File: config.mk
export PLATFORM = ihp-sg13g2
export DESIGN_NAME = mem_read_arbiter
export DESIGN_NICKNAME = d
export VERILOG_FILES = /design/src/rtl/mem_read_arbiter.sv
export SDC_FILE = /design/constraint.sdc
export NUM_CORES = 1
export LEC_CHECK = 0
export BUFFER_PORTS_ARGS = -buffer_cell sg13g2_buf_4
export CAP_MARGIN = 20
export CORE_MARGIN = 20
export CORE_UTILIZATION = 41
export CTS_BUF_LIST = sg13g2_buf_16
export DETAILED_ROUTE_END_ITERATION = 12
export GPL_ROUTABILITY_DRIVEN = 1
export HOLD_SLACK_MARGIN = 0.12
export PLACE_DENSITY = 0.91
export SLEW_MARGIN = 10
export SYNTH_ARGS = -nofsm -noshare
export SYNTH_HDL_FRONTEND = slang
export SYNTH_SLANG_ARGS = --single-unit
File: constraint.sdc
create_clock -name clk -period 1.21 [get_ports clk]
set_input_delay 0.121 -clock clk [delete_from_list [all_inputs] [get_ports clk]]
set_output_delay 0.121 -clock clk [all_outputs]
set_load 0.005 [all_outputs]
File: src/rtl/mem_read_arbiter.sv
// mem_read_arbiter: shares one AXI-lite read port between instruction fetch
// (requester 0) and the load unit (requester 1). Round-robin grant, one
// transaction in flight, response routed back to the requester that owns it.
//
// Handshake semantics: a transfer happens on a rising clk edge where both
// valid and ready are high. A valid, once raised, stays high with its payload
// stable until that transfer; ready may depend combinationally on valid.
module mem_read_arbiter #(
   parameter int ALEN = 64,
   parameter int DLEN = 64
) (
   input  logic            clk,
   input  logic            rstn,
   // requester 0 (instruction fetch)
   input  logic            s0_arvalid_i,
   output logic            s0_arready_o,
   input  logic [ALEN-1:0] s0_araddr_i,
   input  logic [2:0]      s0_arprot_i,
   output logic            s0_rvalid_o,
   input  logic            s0_rready_i,
   output logic [DLEN-1:0] s0_rdata_o,
   output logic [1:0]      s0_rresp_o,
   // requester 1 (load unit)
   input  logic            s1_arvalid_i,
   output logic            s1_arready_o,
   input  logic [ALEN-1:0] s1_araddr_i,
   input  logic [2:0]      s1_arprot_i,
   output logic            s1_rvalid_o,
   input  logic            s1_rready_i,
   output logic [DLEN-1:0] s1_rdata_o,
   output logic [1:0]      s1_rresp_o,
   // downstream memory read port
   output logic            m_arvalid_o,
   input  logic            m_arready_i,
   output logic [ALEN-1:0] m_araddr_o,
   output logic [2:0]      m_arprot_o,
   input  logic            m_rvalid_i,
   output logic            m_rready_o,
   input  logic [DLEN-1:0] m_rdata_i,
   input  logic [1:0]      m_rresp_i,
   // debug: current FSM state (0=IDLE, 1=ADDR, 2=RESP)
   output logic [1:0]      state_o
);

   typedef enum logic [1:0] {
      IDLE = 2'd0,
      ADDR = 2'd1,
      RESP = 2'd2
   } state_t;

   state_t            state_q, state_d;
   logic              m_arvalid_q, m_arvalid_d;
   logic [ALEN-1:0]   m_araddr_q, m_araddr_d;
   logic [2:0]        m_arprot_q, m_arprot_d;
   logic              owner_q, owner_d;
   // last_grant_q = 1 means requester 1 was granted last, so requester 0 wins a tie
   logic              last_grant_q, last_grant_d;

   logic              grant0, grant1;
   logic              s0_hs, s1_hs, ar_hs, r_hs;

   // Round-robin grant: a lone requester wins, a tie goes to the one not granted last
   always_comb begin
      grant0 = s0_arvalid_i & (~s1_arvalid_i | last_grant_q);
      grant1 = s1_arvalid_i & (~s0_arvalid_i | ~last_grant_q);
   end

   // State and datapath registers
   always_ff @(posedge clk) begin
      if (!rstn) begin
         state_q      <= IDLE;
         m_arvalid_q  <= 1'b0;
         m_araddr_q   <= '0;
         m_arprot_q   <= '0;
         owner_q      <= 1'b0;
         last_grant_q <= 1'b1;
      end else begin
         state_q      <= state_d;
         m_arvalid_q  <= m_arvalid_d;
         m_araddr_q   <= m_araddr_d;
         m_arprot_q   <= m_arprot_d;
         owner_q      <= owner_d;
         last_grant_q <= last_grant_d;
      end
   end

   // Next-state logic: accept in IDLE, forward AR in ADDR, wait for R in RESP
   always_comb begin
      state_d      = state_q;
      m_arvalid_d  = m_arvalid_q;
      m_araddr_d   = m_araddr_q;
      m_arprot_d   = m_arprot_q;
      owner_d      = owner_q;
      last_grant_d = last_grant_q;
      case (state_q)
         IDLE: begin
            if (s0_hs || s1_hs) begin
               state_d      = ADDR;
               m_arvalid_d  = 1'b1;
               owner_d      = s1_hs;
               last_grant_d = s1_hs;
               m_araddr_d   = s1_hs ? s1_araddr_i : s0_araddr_i;
               m_arprot_d   = s1_hs ? s1_arprot_i : s0_arprot_i;
            end
         end
         ADDR: begin
            if (ar_hs) begin
               state_d     = RESP;
               m_arvalid_d = 1'b0;
            end
         end
         RESP: begin
            if (r_hs) begin
               state_d = IDLE;
            end
         end
         default: begin
            state_d = IDLE;
         end
      endcase
   end

   // Outputs: grants only in IDLE, response routed to owner only in RESP
   always_comb begin
      s0_arready_o = (state_q == IDLE) & grant0;
      s1_arready_o = (state_q == IDLE) & grant1;
      s0_rvalid_o  = (state_q == RESP) & m_rvalid_i & ~owner_q;
      s1_rvalid_o  = (state_q == RESP) & m_rvalid_i & owner_q;
      m_rready_o   = (state_q == RESP) & (owner_q ? s1_rready_i : s0_rready_i);
      s0_rdata_o   = m_rdata_i;
      s1_rdata_o   = m_rdata_i;
      s0_rresp_o   = m_rresp_i;
      s1_rresp_o   = m_rresp_i;
      m_arvalid_o  = m_arvalid_q;
      m_araddr_o   = m_araddr_q;
      m_arprot_o   = m_arprot_q;
      state_o      = state_q;
      s0_hs        = s0_arvalid_i & s0_arready_o;
      s1_hs        = s1_arvalid_i & s1_arready_o;
      ar_hs        = m_arvalid_q & m_arready_i;
      r_hs         = m_rvalid_i & m_rready_o;
   end

`ifndef SYNTHESIS
   // A response with nothing in flight is a downstream protocol violation
   always @(posedge clk) begin
      if (rstn && m_rvalid_i && (state_q != RESP)) begin
         $error("mem_read_arbiter: m_rvalid asserted outside RESP");
      end
   end
`endif

endmodule

==> results.toml, run 1 <==
[run_status]
status = "finished with violations"
violations = "fanout limit"

[logic_synthesis]
synth_top_area_share_pct = 46.3
synth_area_um2 = 7620
synthTopCellsByArea = "dfrbpq_1 (46%), a21oi_1 (15%), buf_1 (14%), o21ai_1 (8.3%), nand2_1 (6.7%)"
yosys.area.top_type = "dfrbpq_1"
avgSynthCellArea_um2 = 14.0
synth.distinct_cells = 22
synth_seq_area_share_pct = 46.3
ys_seq_elements = 72
yosys_warnings = 1
syn_inst = 545

[route]
routedWlPerCell_um = 30.7
first_pass_iters = 4
wl_um = 26400
drc_errors = 0
first_iter_violations = 263
wl_metal4_um = 1040
wl_metal3_um = 10700
metal2Wirelength_um = 14600
dr_total_vias = 4717
ant_nets = 0
viasPerCell = 5.50

[critical_path]
reg2reg_slack_ns = 0.08
cp_slowest_cell = "dfrbpq_2"
cp_common_cell = "buf_16"
start_kind = "flop"
path_class = "reg2out"
critPathTopFamily = "buffers and inverters"
slowest_delay_ns = 0.19
required_ns = 1.09
crit_buf_inv = 5
critPathArrivalTime_ns = 1.02
endpoint_kind = "output pin"
cp_cell_sequence = "nor2_2 -> nand3_1 -> buf_8 -> inv_8 -> buf_16 -> buf_16 -> buf_4"
crit_path_max_fanout = 8

[sta]
drv_fanout = 1
relSlewSlack_pct = 93.6
finalHoldViolCount = 0
tightestPinTransition_ns = 0.160
finClkSkew_ns = 0.00341
period_needed_ns = 1.14
drv_slew = 0
setup_viol = 0
period_share_pct = 94.0
max_freq_mhz = 879

[layout]
stdcell_area_um2 = 13000
n_fill_cell = 744
diodes = 0
utilization_pct = 72.3
area_delta_synth_final_pct = 70.5
nets = 1059
drive_above_1_share_pct = 33.5

[clock_network]
clock_sinks = 72
cts_buffers = 17
h-tree-depth = 4
cts-root-buf = "buf_16"
clk_pin_slew_ns = 0.02
cts_tree = "done"
worstSkewPairLatency_ns = 0.21
cts_buffer_depth = 2

[die]
die_area_um2 = 31100
nWellTaps = 0
start_util_pct = 42.4
die_w_um = 176
die_h_um = 176
rows = 35
ioPinCount = 415
coreArea_um2 = 18000

[global_route]
grt_max_degree = 17
antenna_found_initial = 0
overflow = 0
grt_pass1_vias = 4914
grt_pass1_wl_um = 38200
grtUsageTotal_pct = 11.2

[place]
hpwl_um = 18500
finalWeightedCongestion = 0.617
io_buffers = 216
placed_area_um2 = 10400

[worst_hold_path]
hold_path.class = "in2reg"

[power]
peakVddDrop_mv = 42.7
powerDensity_nw_per_um2 = 630
p_leak_nw = 466

[job]
maxCapViolations = 0
path summary, 6_finish.rpt:
| path | from | end | cells after the start |
|---|---|---|---|
| max | state_o[1] | s1_arready_o | 7 |
| min | s1_araddr_i[39] | m_araddr_o[39] | 3 |
| max reg2reg | state_o[1] | m_araddr_o[53] | 7 |
| min reg2reg | m_araddr_o[32] | m_araddr_o[32] | 2 |
state kept, by name, summed over array words and instances, names as in the netlist:
register      count
last_grant_q      1
m_araddr_o       64
m_arprot_o        3
m_arvalid_o       1
owner_q           1
state_o           2
report_power, final:
part | internal, mW | switching [mW]
sequential | 3.57 | 0.124
clock | 2.04 | 0.843
combinational | 0.909 | 0.696
total | 6.53 | 1.66
through the flow:
stage,setup TNS [ns],cells,total power [mW],hold slack [ns],setup slack [ns]
2_1_floorplan,0,616,4.31,0.223,0.310
3_3_place_gp,0,725,4.94,0.242,0.0909
3_5_place_dp,0,725,4.99,0.242,0.0303
4_1_cts,0,852,8.11,0.121,0.0116
5_1_grt,-0.0186,857,8.45,0.132,-0.0144
6_report,0,857,8.19,0.134,0.0723
timing repair:
| item | 4_1_cts | 5_1_grt |
|---|---|---|
| setup buffers | 7 | 6 |
| setup endpoints to repair | 1 | 70 |
| hold endpoints to repair | 67 | 0 |
| gates resized for setup | 4 | 35 |
| hold buffers | 95 | 0 |
| pin swaps | 2 | 2 |
| gates cloned | 0 | 0 |
cells by family (layout without fill, tap and decap cells):
logic type	after synthesis	count (layout)	share of synthesized area (%)
AOI/OAI and AO/OA	207	207	25.4
buffers and inverters	177	418	19.3
DFF	72	72	46.3
muxes	1	1	0.238
other	1	72	0.0953
and+or+nand+nor	87	87	8.67
layout make-up:
cell class	count	area [um2]	area share, %
inverters	6	45.4	0.349
flip-flops and latches	72	3530	27.2
clock inverters	8	43.5	0.335
clock buffers	17	771	5.93
repair buffers	387	5450	41.9
tie cells	72	523	4.02
multi-input cells	295	2630	20.2
layout by cell type (no fill, tap or decap):
master | synthesis | layout
buf_4 | 8 | 224
a21oi_1 | 127 | 124
dlygate4sd3_1 | 0 | 95
tiehi | 1 | 72
nand2_1 | 70 | 70
o21ai_1 | 70 | 70
dfrbpq_1 | 72 | 70
buf_1 | 148 | 40
buf_2 | 9 | 24
buf_16 | 1 | 19
inv_1 | 5 | 13
a21oi_2 | 10 | 13
nand3_1 | 4 | 4
nor2_1 | 4 | 4
nand2b_1 | 3 | 3
buf_8 | 5 | 2
dfrbpq_2 | 0 | 2
nor2_2 | 1 | 1
inv_8 | 0 | 1
nor2b_2 | 0 | 1
and3_1 | 1 | 1
mux2_1 | 1 | 1
and2_1 | 1 | 1
nor2b_1 | 2 | 1
nor3_1 | 1 | 1
worst reg2reg max path, stage delays in order (launching register included):
cell,delay (ns)
dfrbpq_2,0.19
nor2_2,0.08
buf_1,0.09
nor2b_1,0.15
buf_4,0.16
buf_2,0.14
o21ai_1,0.10
a21oi_1,0.09
per-layer routing:
metal / GRT usage, % / share of wire, %
Metal2: 29.5 / 56
Metal3: 16.0 / 41
Metal4: 1.01 / 4.0
Metal5: 0 / 0
synthesized netlist by cell type:
| library cell | number |
|---|---|
| buf_2 | 9 |
| nor2b_1 | 2 |
| tiehi | 1 |
| dfrbpq_1 | 72 |
| nor2_2 | 1 |
| buf_1 | 148 |
| a21oi_1 | 127 |
| inv_4 | 1 |
| nor3_1 | 1 |
| buf_8 | 5 |
| inv_1 | 5 |
| buf_4 | 8 |
| nor2_1 | 4 |
| buf_16 | 1 |
| and2_1 | 1 |
| mux2_1 | 1 |
| and3_1 | 1 |
| a21oi_2 | 10 |
| nand2_1 | 70 |
| nand3_1 | 4 |
| o21ai_1 | 70 |
| nand2b_1 | 3 |
Note: power is estimated with default switching activity, not from simulation.
==> run 2, diff against run 1 <==
CORE_MARGIN = 24   (was 20)
==> run 2 against run 1 <==
Sequential share of layout area decreased by 0.15 points. Cell area increased by 0.57%. Flip-flop and latch count unchanged. Count of clock-buffer cells in the layout unchanged. Via count increased by 5.8%. Combinational power about the same. The flow still finishes with violations (fanout limit). Global-route usage about the same.
==> results.toml, run 2 (synthesized netlist as in run 1, its figures left out) <==
[sta]
drv_fanout = 1
period_share_pct = 94.4
relSlewSlack_pct = 92.8
finalHoldViolCount = 0
rsz0062_at_grt = "no"
period_needed_ns = 1.14
drv_slew = 0
max_freq_mhz = 875
worst_slack_ns = 0.0677
finClkSkew_ns = 0.00495
tightestPinTransition_ns = 0.180
setup_viol = 0

[critical_path]
timing.rr.end = "m_arprot_o[2]"
critPathLaunch = "state_o[0]"
crit_path_max_fanout = 8
critPathArrivalTime_ns = 1.22
endpoint_kind = "flop"
path_class = "reg2reg"
start_kind = "flop"
reg2reg_slack_ns = 0.07
rr_worst_depth = 9
endpoint = "m_arprot_o[2]"
required_ns = 1.29
r2r-start = "state_o[0]"

[place]
io_buffers = 216
dp_cells = 726
hpwl_um = 19500
pre_cts_slack_ns = -0.0249
finalWeightedCongestion = 0.599

[layout]
area_delta_synth_final_pct = 71.5
multi_input_area_um2 = 2620
final_common_cell = "buf_4"
largest_reg_flops = 64
n_fill_cell = 727
fin_cells = 861
drive_above_1_share_pct = 31.8
diodes = 0
nets = 1063
utilization_pct = 72.7
layout_common_cells = "buf_4 (217), a21oi_1 (126), dlygate4sd3_1 (103), tiehi (72)"
seqCellArea_um2 = 3530

[run_status]
status = "finished with violations"
violations = "fanout limit"

[clock_network]
cts-root-buf = "buf_16"
clock_sinks = 72
h-tree-depth = 4
cts_buffers = 17
cts_tree = "done"
worstSkewPairLatency_ns = 0.21
clk_pin_slew_ns = 0.03
cts_buffer_depth = 2

[global_route]
grt_max_degree = 17
grt_pass1_vias = 5102
overflow = 0
antenna_found_initial = 0
grt_pass1_wl_um = 40700
grtUsageTotal_pct = 11.2

[route]
routedWlPerCell_um = 33.2
first_iter_violations = 295
ant_nets = 0
drc_errors = 0
dr_total_vias = 4992
viasPerCell = 5.80
wl_metal3_um = 11600
wl_um = 28500
first_pass_iters = 5
metal2Wirelength_um = 15000
wl_metal4_um = 1940

[die]
die_w_um = 184
ioPinCount = 415
die_area_um2 = 34000
nWellTaps = 0
die_h_um = 184
rows = 35
coreArea_um2 = 18000
start_util_pct = 42.4

[power]
p_leak_nw = 468
powerDensity_nw_per_um2 = 631
power.total_mw = 8.25
peakVddDrop_mv = 20.8

[job]
maxCapViolations = 0

[worst_hold_path]
hold_path.class = "in2reg"
## run 2: changes by cell type in the layout (fill, tap and decap cells not counted), sizes merged
cell	before	now
dlygate4sd3	95	103
buf	309	305
## run 2: power by group
| group | switching [mW] | internal (mW) |
|---|---|---|
| Sequential | 0.128 | 3.57 |
| Clock | 0.880 | 2.04 |
| Combinational | 0.711 | 0.915 |
## run 2: what timing repair did
item | in CTS | in global routing
setup buffers | 1 | 6
resized for setup | 0 | 11
endpoints found under the hold margin | 66 | 1
setup endpoints to repair | 9 | 30
gates cloned | 0 | 0
hold buffers | 102 | 1
pin swaps | 2 | 1
## run 2: worst min path at each step
stage	startpoint	end	cells after the start
2_1_floorplan	s0_araddr_i[30]	m_araddr_o[30]	2
3_3_place_gp	m_rdata_i[9]	s0_rdata_o[9]	0
3_5_place_dp	m_rdata_i[9]	s0_rdata_o[9]	0
4_1_cts	s1_araddr_i[25]	m_araddr_o[25]	3
5_1_grt	s1_araddr_i[55]	m_araddr_o[55]	3
6_report	s1_araddr_i[60]	m_araddr_o[60]	3
## run 2: per-stage QoR
step | setup TNS (ns) | hold WS (ns) | cell area [um2]
4_1_cts | 0 | 0.120 | 13000
3_3_place_gp | 0 | 0.242 | 10500
5_1_grt | 0 | 0.121 | 13100
2_1_floorplan | 0 | 0.223 | 8130
3_5_place_dp | -0.111 | 0.242 | 10500
6_report | 0 | 0.133 | 13100
## run 2: area by class of cell
cell class | instances | area share [%]
repair buffers | 391 | 42.4
flip-flops and latches | 72 | 27.0
multi-input cells | 295 | 20.0
clock buffers | 17 | 5.90
tie cells | 72 | 4.00
clock inverters | 8 | 0.333
inverters | 6 | 0.292
## run 2: worst max-delay path, stage by stage, from the launching register on
cell and delay, ns:
dfrbpq_2 0.20, nor2_2 0.07, nand3_1 0.11, buf_8 0.11, inv_4 0.06, buf_8 0.09, buf_8 0.07, buf_2 0.11
a21oi_1 0.10, a21oi_1 0.10
## run 2: metal layers
layer	up-vias	part of all wire, %	global-route usage [%]
Metal1	2315	-	-
Metal2	2409	53	28.5
Metal3	266	41	16.4
Metal4	2	6.8	1.38
Metal5	-	0.011	0
==> run 3, diff against run 2 <==
SETUP_SLACK_MARGIN = 0.4   (was default)
==> run 3 against run 2 <==
The run still ends with fanout limit unresolved. Die area is the same. First-iteration DRC count grew 20%. Count of clock-buffer cells in the layout is the same. Core utilization grew 9.6 points. Sequential share of layout area shrank 3.1 points. Clock skew shrank 0.00090 ns. Worst hold slack lost 0.0047 ns. Clock power is essentially flat. Worst setup slack gained 0.14 ns. Cell area grew 13%. Global-route usage grew 0.92 points. Combinational power grew 34%.
==> results.toml, run 3 (synthesized netlist as in run 1, its figures left out) <==
[power]
p_leak_nw = 418
peakVddDrop_mv = 6.07
sw_frac_of_total_pct = 21.7
combPwrFrac_pct = 24.8
seqPwrFrac_pct = 42.0
powerDensity_nw_per_um2 = 597
clkPwrFrac_pct = 33.2
p_int_mw = 6.91
p_sw_mw = 1.91

[layout]
area_delta_synth_final_pct = 94.1
n_fill_cell = 545
largest_reg_flops = 64
layout_common_cells = "buf_4 (223), dlygate4sd3_1 (111), a21oi_1 (74), tiehi (72), o21ai_1 (70)"
nets = 1088
drive_above_1_share_pct = 45.3
diodes = 0
final_common_cell = "buf_4"

[sta]
drv_fanout = 1
rsz0062_at_grt = "yes"
final.setup.tns_ns = 0
period_share_pct = 82.5
setup_viol = 0
finClkSkew_ns = 0.00405
relSlewSlack_pct = 92.7
max_freq_mhz = 1000
tightestPinTransition_ns = 0.184
period_needed_ns = 0.998
finalHoldViolCount = 0
drv_slew = 0
worst_slack_ns = 0.212

[die]
start_util_pct = 42.4
die_area_um2 = 34000
die_h_um = 184
die_w_um = 184
rows = 35
coreArea_um2 = 18000
nWellTaps = 0
ioPinCount = 415

[worst_hold_path]
hold_path.class = "in2reg"
min-delay-start = "s1_araddr_i[50]"

[clock_network]
clock_sinks = 72
cts_buffers = 17
worstSkewPairLatency_ns = 0.21
cts_tree = "done"
cts-root-buf = "buf_16"
clk_pin_slew_ns = 0.02
cts_buffer_depth = 2
h-tree-depth = 4

[route]
dr_total_vias = 5329
wl_um = 32800
drc_errors = 0
viasPerCell = 5.97
first_iter_violations = 355
routedWlPerCell_um = 36.8
first_pass_iters = 5
ant_nets = 0

[critical_path]
reg2reg_slack_ns = 0.21
crit_path_max_fanout = 8
critPathLaunch = "state_o[0]"
required_ns = 1.30
start_kind = "flop"
endpoint_kind = "flop"
critPathArrivalTime_ns = 1.08
r2r-start = "state_o[0]"
path_class = "reg2reg"

[global_route]
metal3_usage_pct = 16.7
grt_max_degree = 17
use_metal2_pct = 31.4
overflow = 0
antenna_found_initial = 0
grtUsageTotal_pct = 12.1
grt_pass1_vias = 5185
grt_pass1_wl_um = 43900
grt_busiest_layer = "Metal2"
metal4_usage_pct = 2.26

[run_status]
status = "finished with violations"
violations = "fanout limit"

[place]
finalWeightedCongestion = 0.592
pre_cts_slack_ns = 0.0799
hpwl_um = 19600
io_buffers = 216

[job]
maxCapViolations = 0
-- run 3: repair_timing --
| action | CTS | global route |
|---|---|---|
| setup endpoints to repair | 75 | 78 |
| hold buffers | 110 | 1 |
| endpoints found under the hold margin | 67 | 1 |
| setup buffers | 13 | 7 |
| pin swaps | 20 | 37 |
| resized for setup | 108 | 120 |
-- run 3: worst paths after layout --
check,to,cells past startpoint
min,m_araddr_o[50],3
max reg2reg,m_araddr_o[56],7
max,m_araddr_o[56],7
min reg2reg,m_araddr_o[26],2
-- run 3: critical path: stages, from the launching register on --
cell	delay, ns
dfrbpq_2	0.19
nor2_2	0.08
buf_1	0.08
nand2b_1	0.08
buf_4	0.12
buf_2	0.12
a21oi_1	0.11
a21oi_1	0.09
-- run 3: cell type report --
class | instances | area [um2] | share of cell area, %
Clock buffer | 17 | 771 | 5.21
Clock inverter | 14 | 76.2 | 0.515
Inverter | 6 | 45.4 | 0.307
Multi-Input combinational cell | 295 | 3050 | 20.6
Sequential cell | 72 | 3530 | 23.9
Tie cell | 72 | 523 | 3.53
Timing Repair Buffer | 416 | 6790 | 45.9
-- run 3: power by group through the flow --
stage | logic (mW) | registers, mW | clock network [mW]
after detailed placement | 1.30 | 3.71 | 0
after global placement | 1.25 | 3.70 | 0
after floorplan | 0.635 | 3.68 | 0
after global routing | 2.30 | 3.72 | 3.06
final | 2.18 | 3.71 | 2.93
after CTS | 1.76 | 3.69 | 2.95
-- run 3: metrics by stage --
stage / util (%) / cells / hold WS (ns) / total power [mW] / area [um2]
floorplan: - / 616 / 0.223 / 4.32 / 8140
global placement: 58.0 / 729 / 0.242 / 4.95 / 10400
detailed placement: 58.0 / 730 / 0.242 / 5.01 / 10400
CTS: 76.8 / 884 / 0.121 / 8.40 / 13800
global route: 82.3 / 892 / 0.112 / 9.08 / 14800
finish: 82.3 / 892 / 0.129 / 8.83 / 14800
-- run 3: layer usage --
layer | routed length (um) | vias to the layer above
Metal5 | 0 | -
Metal4 | 3290 | 2
Metal3 | 12700 | 354
Metal2 | 16800 | 2592
Metal1 | - | 2381
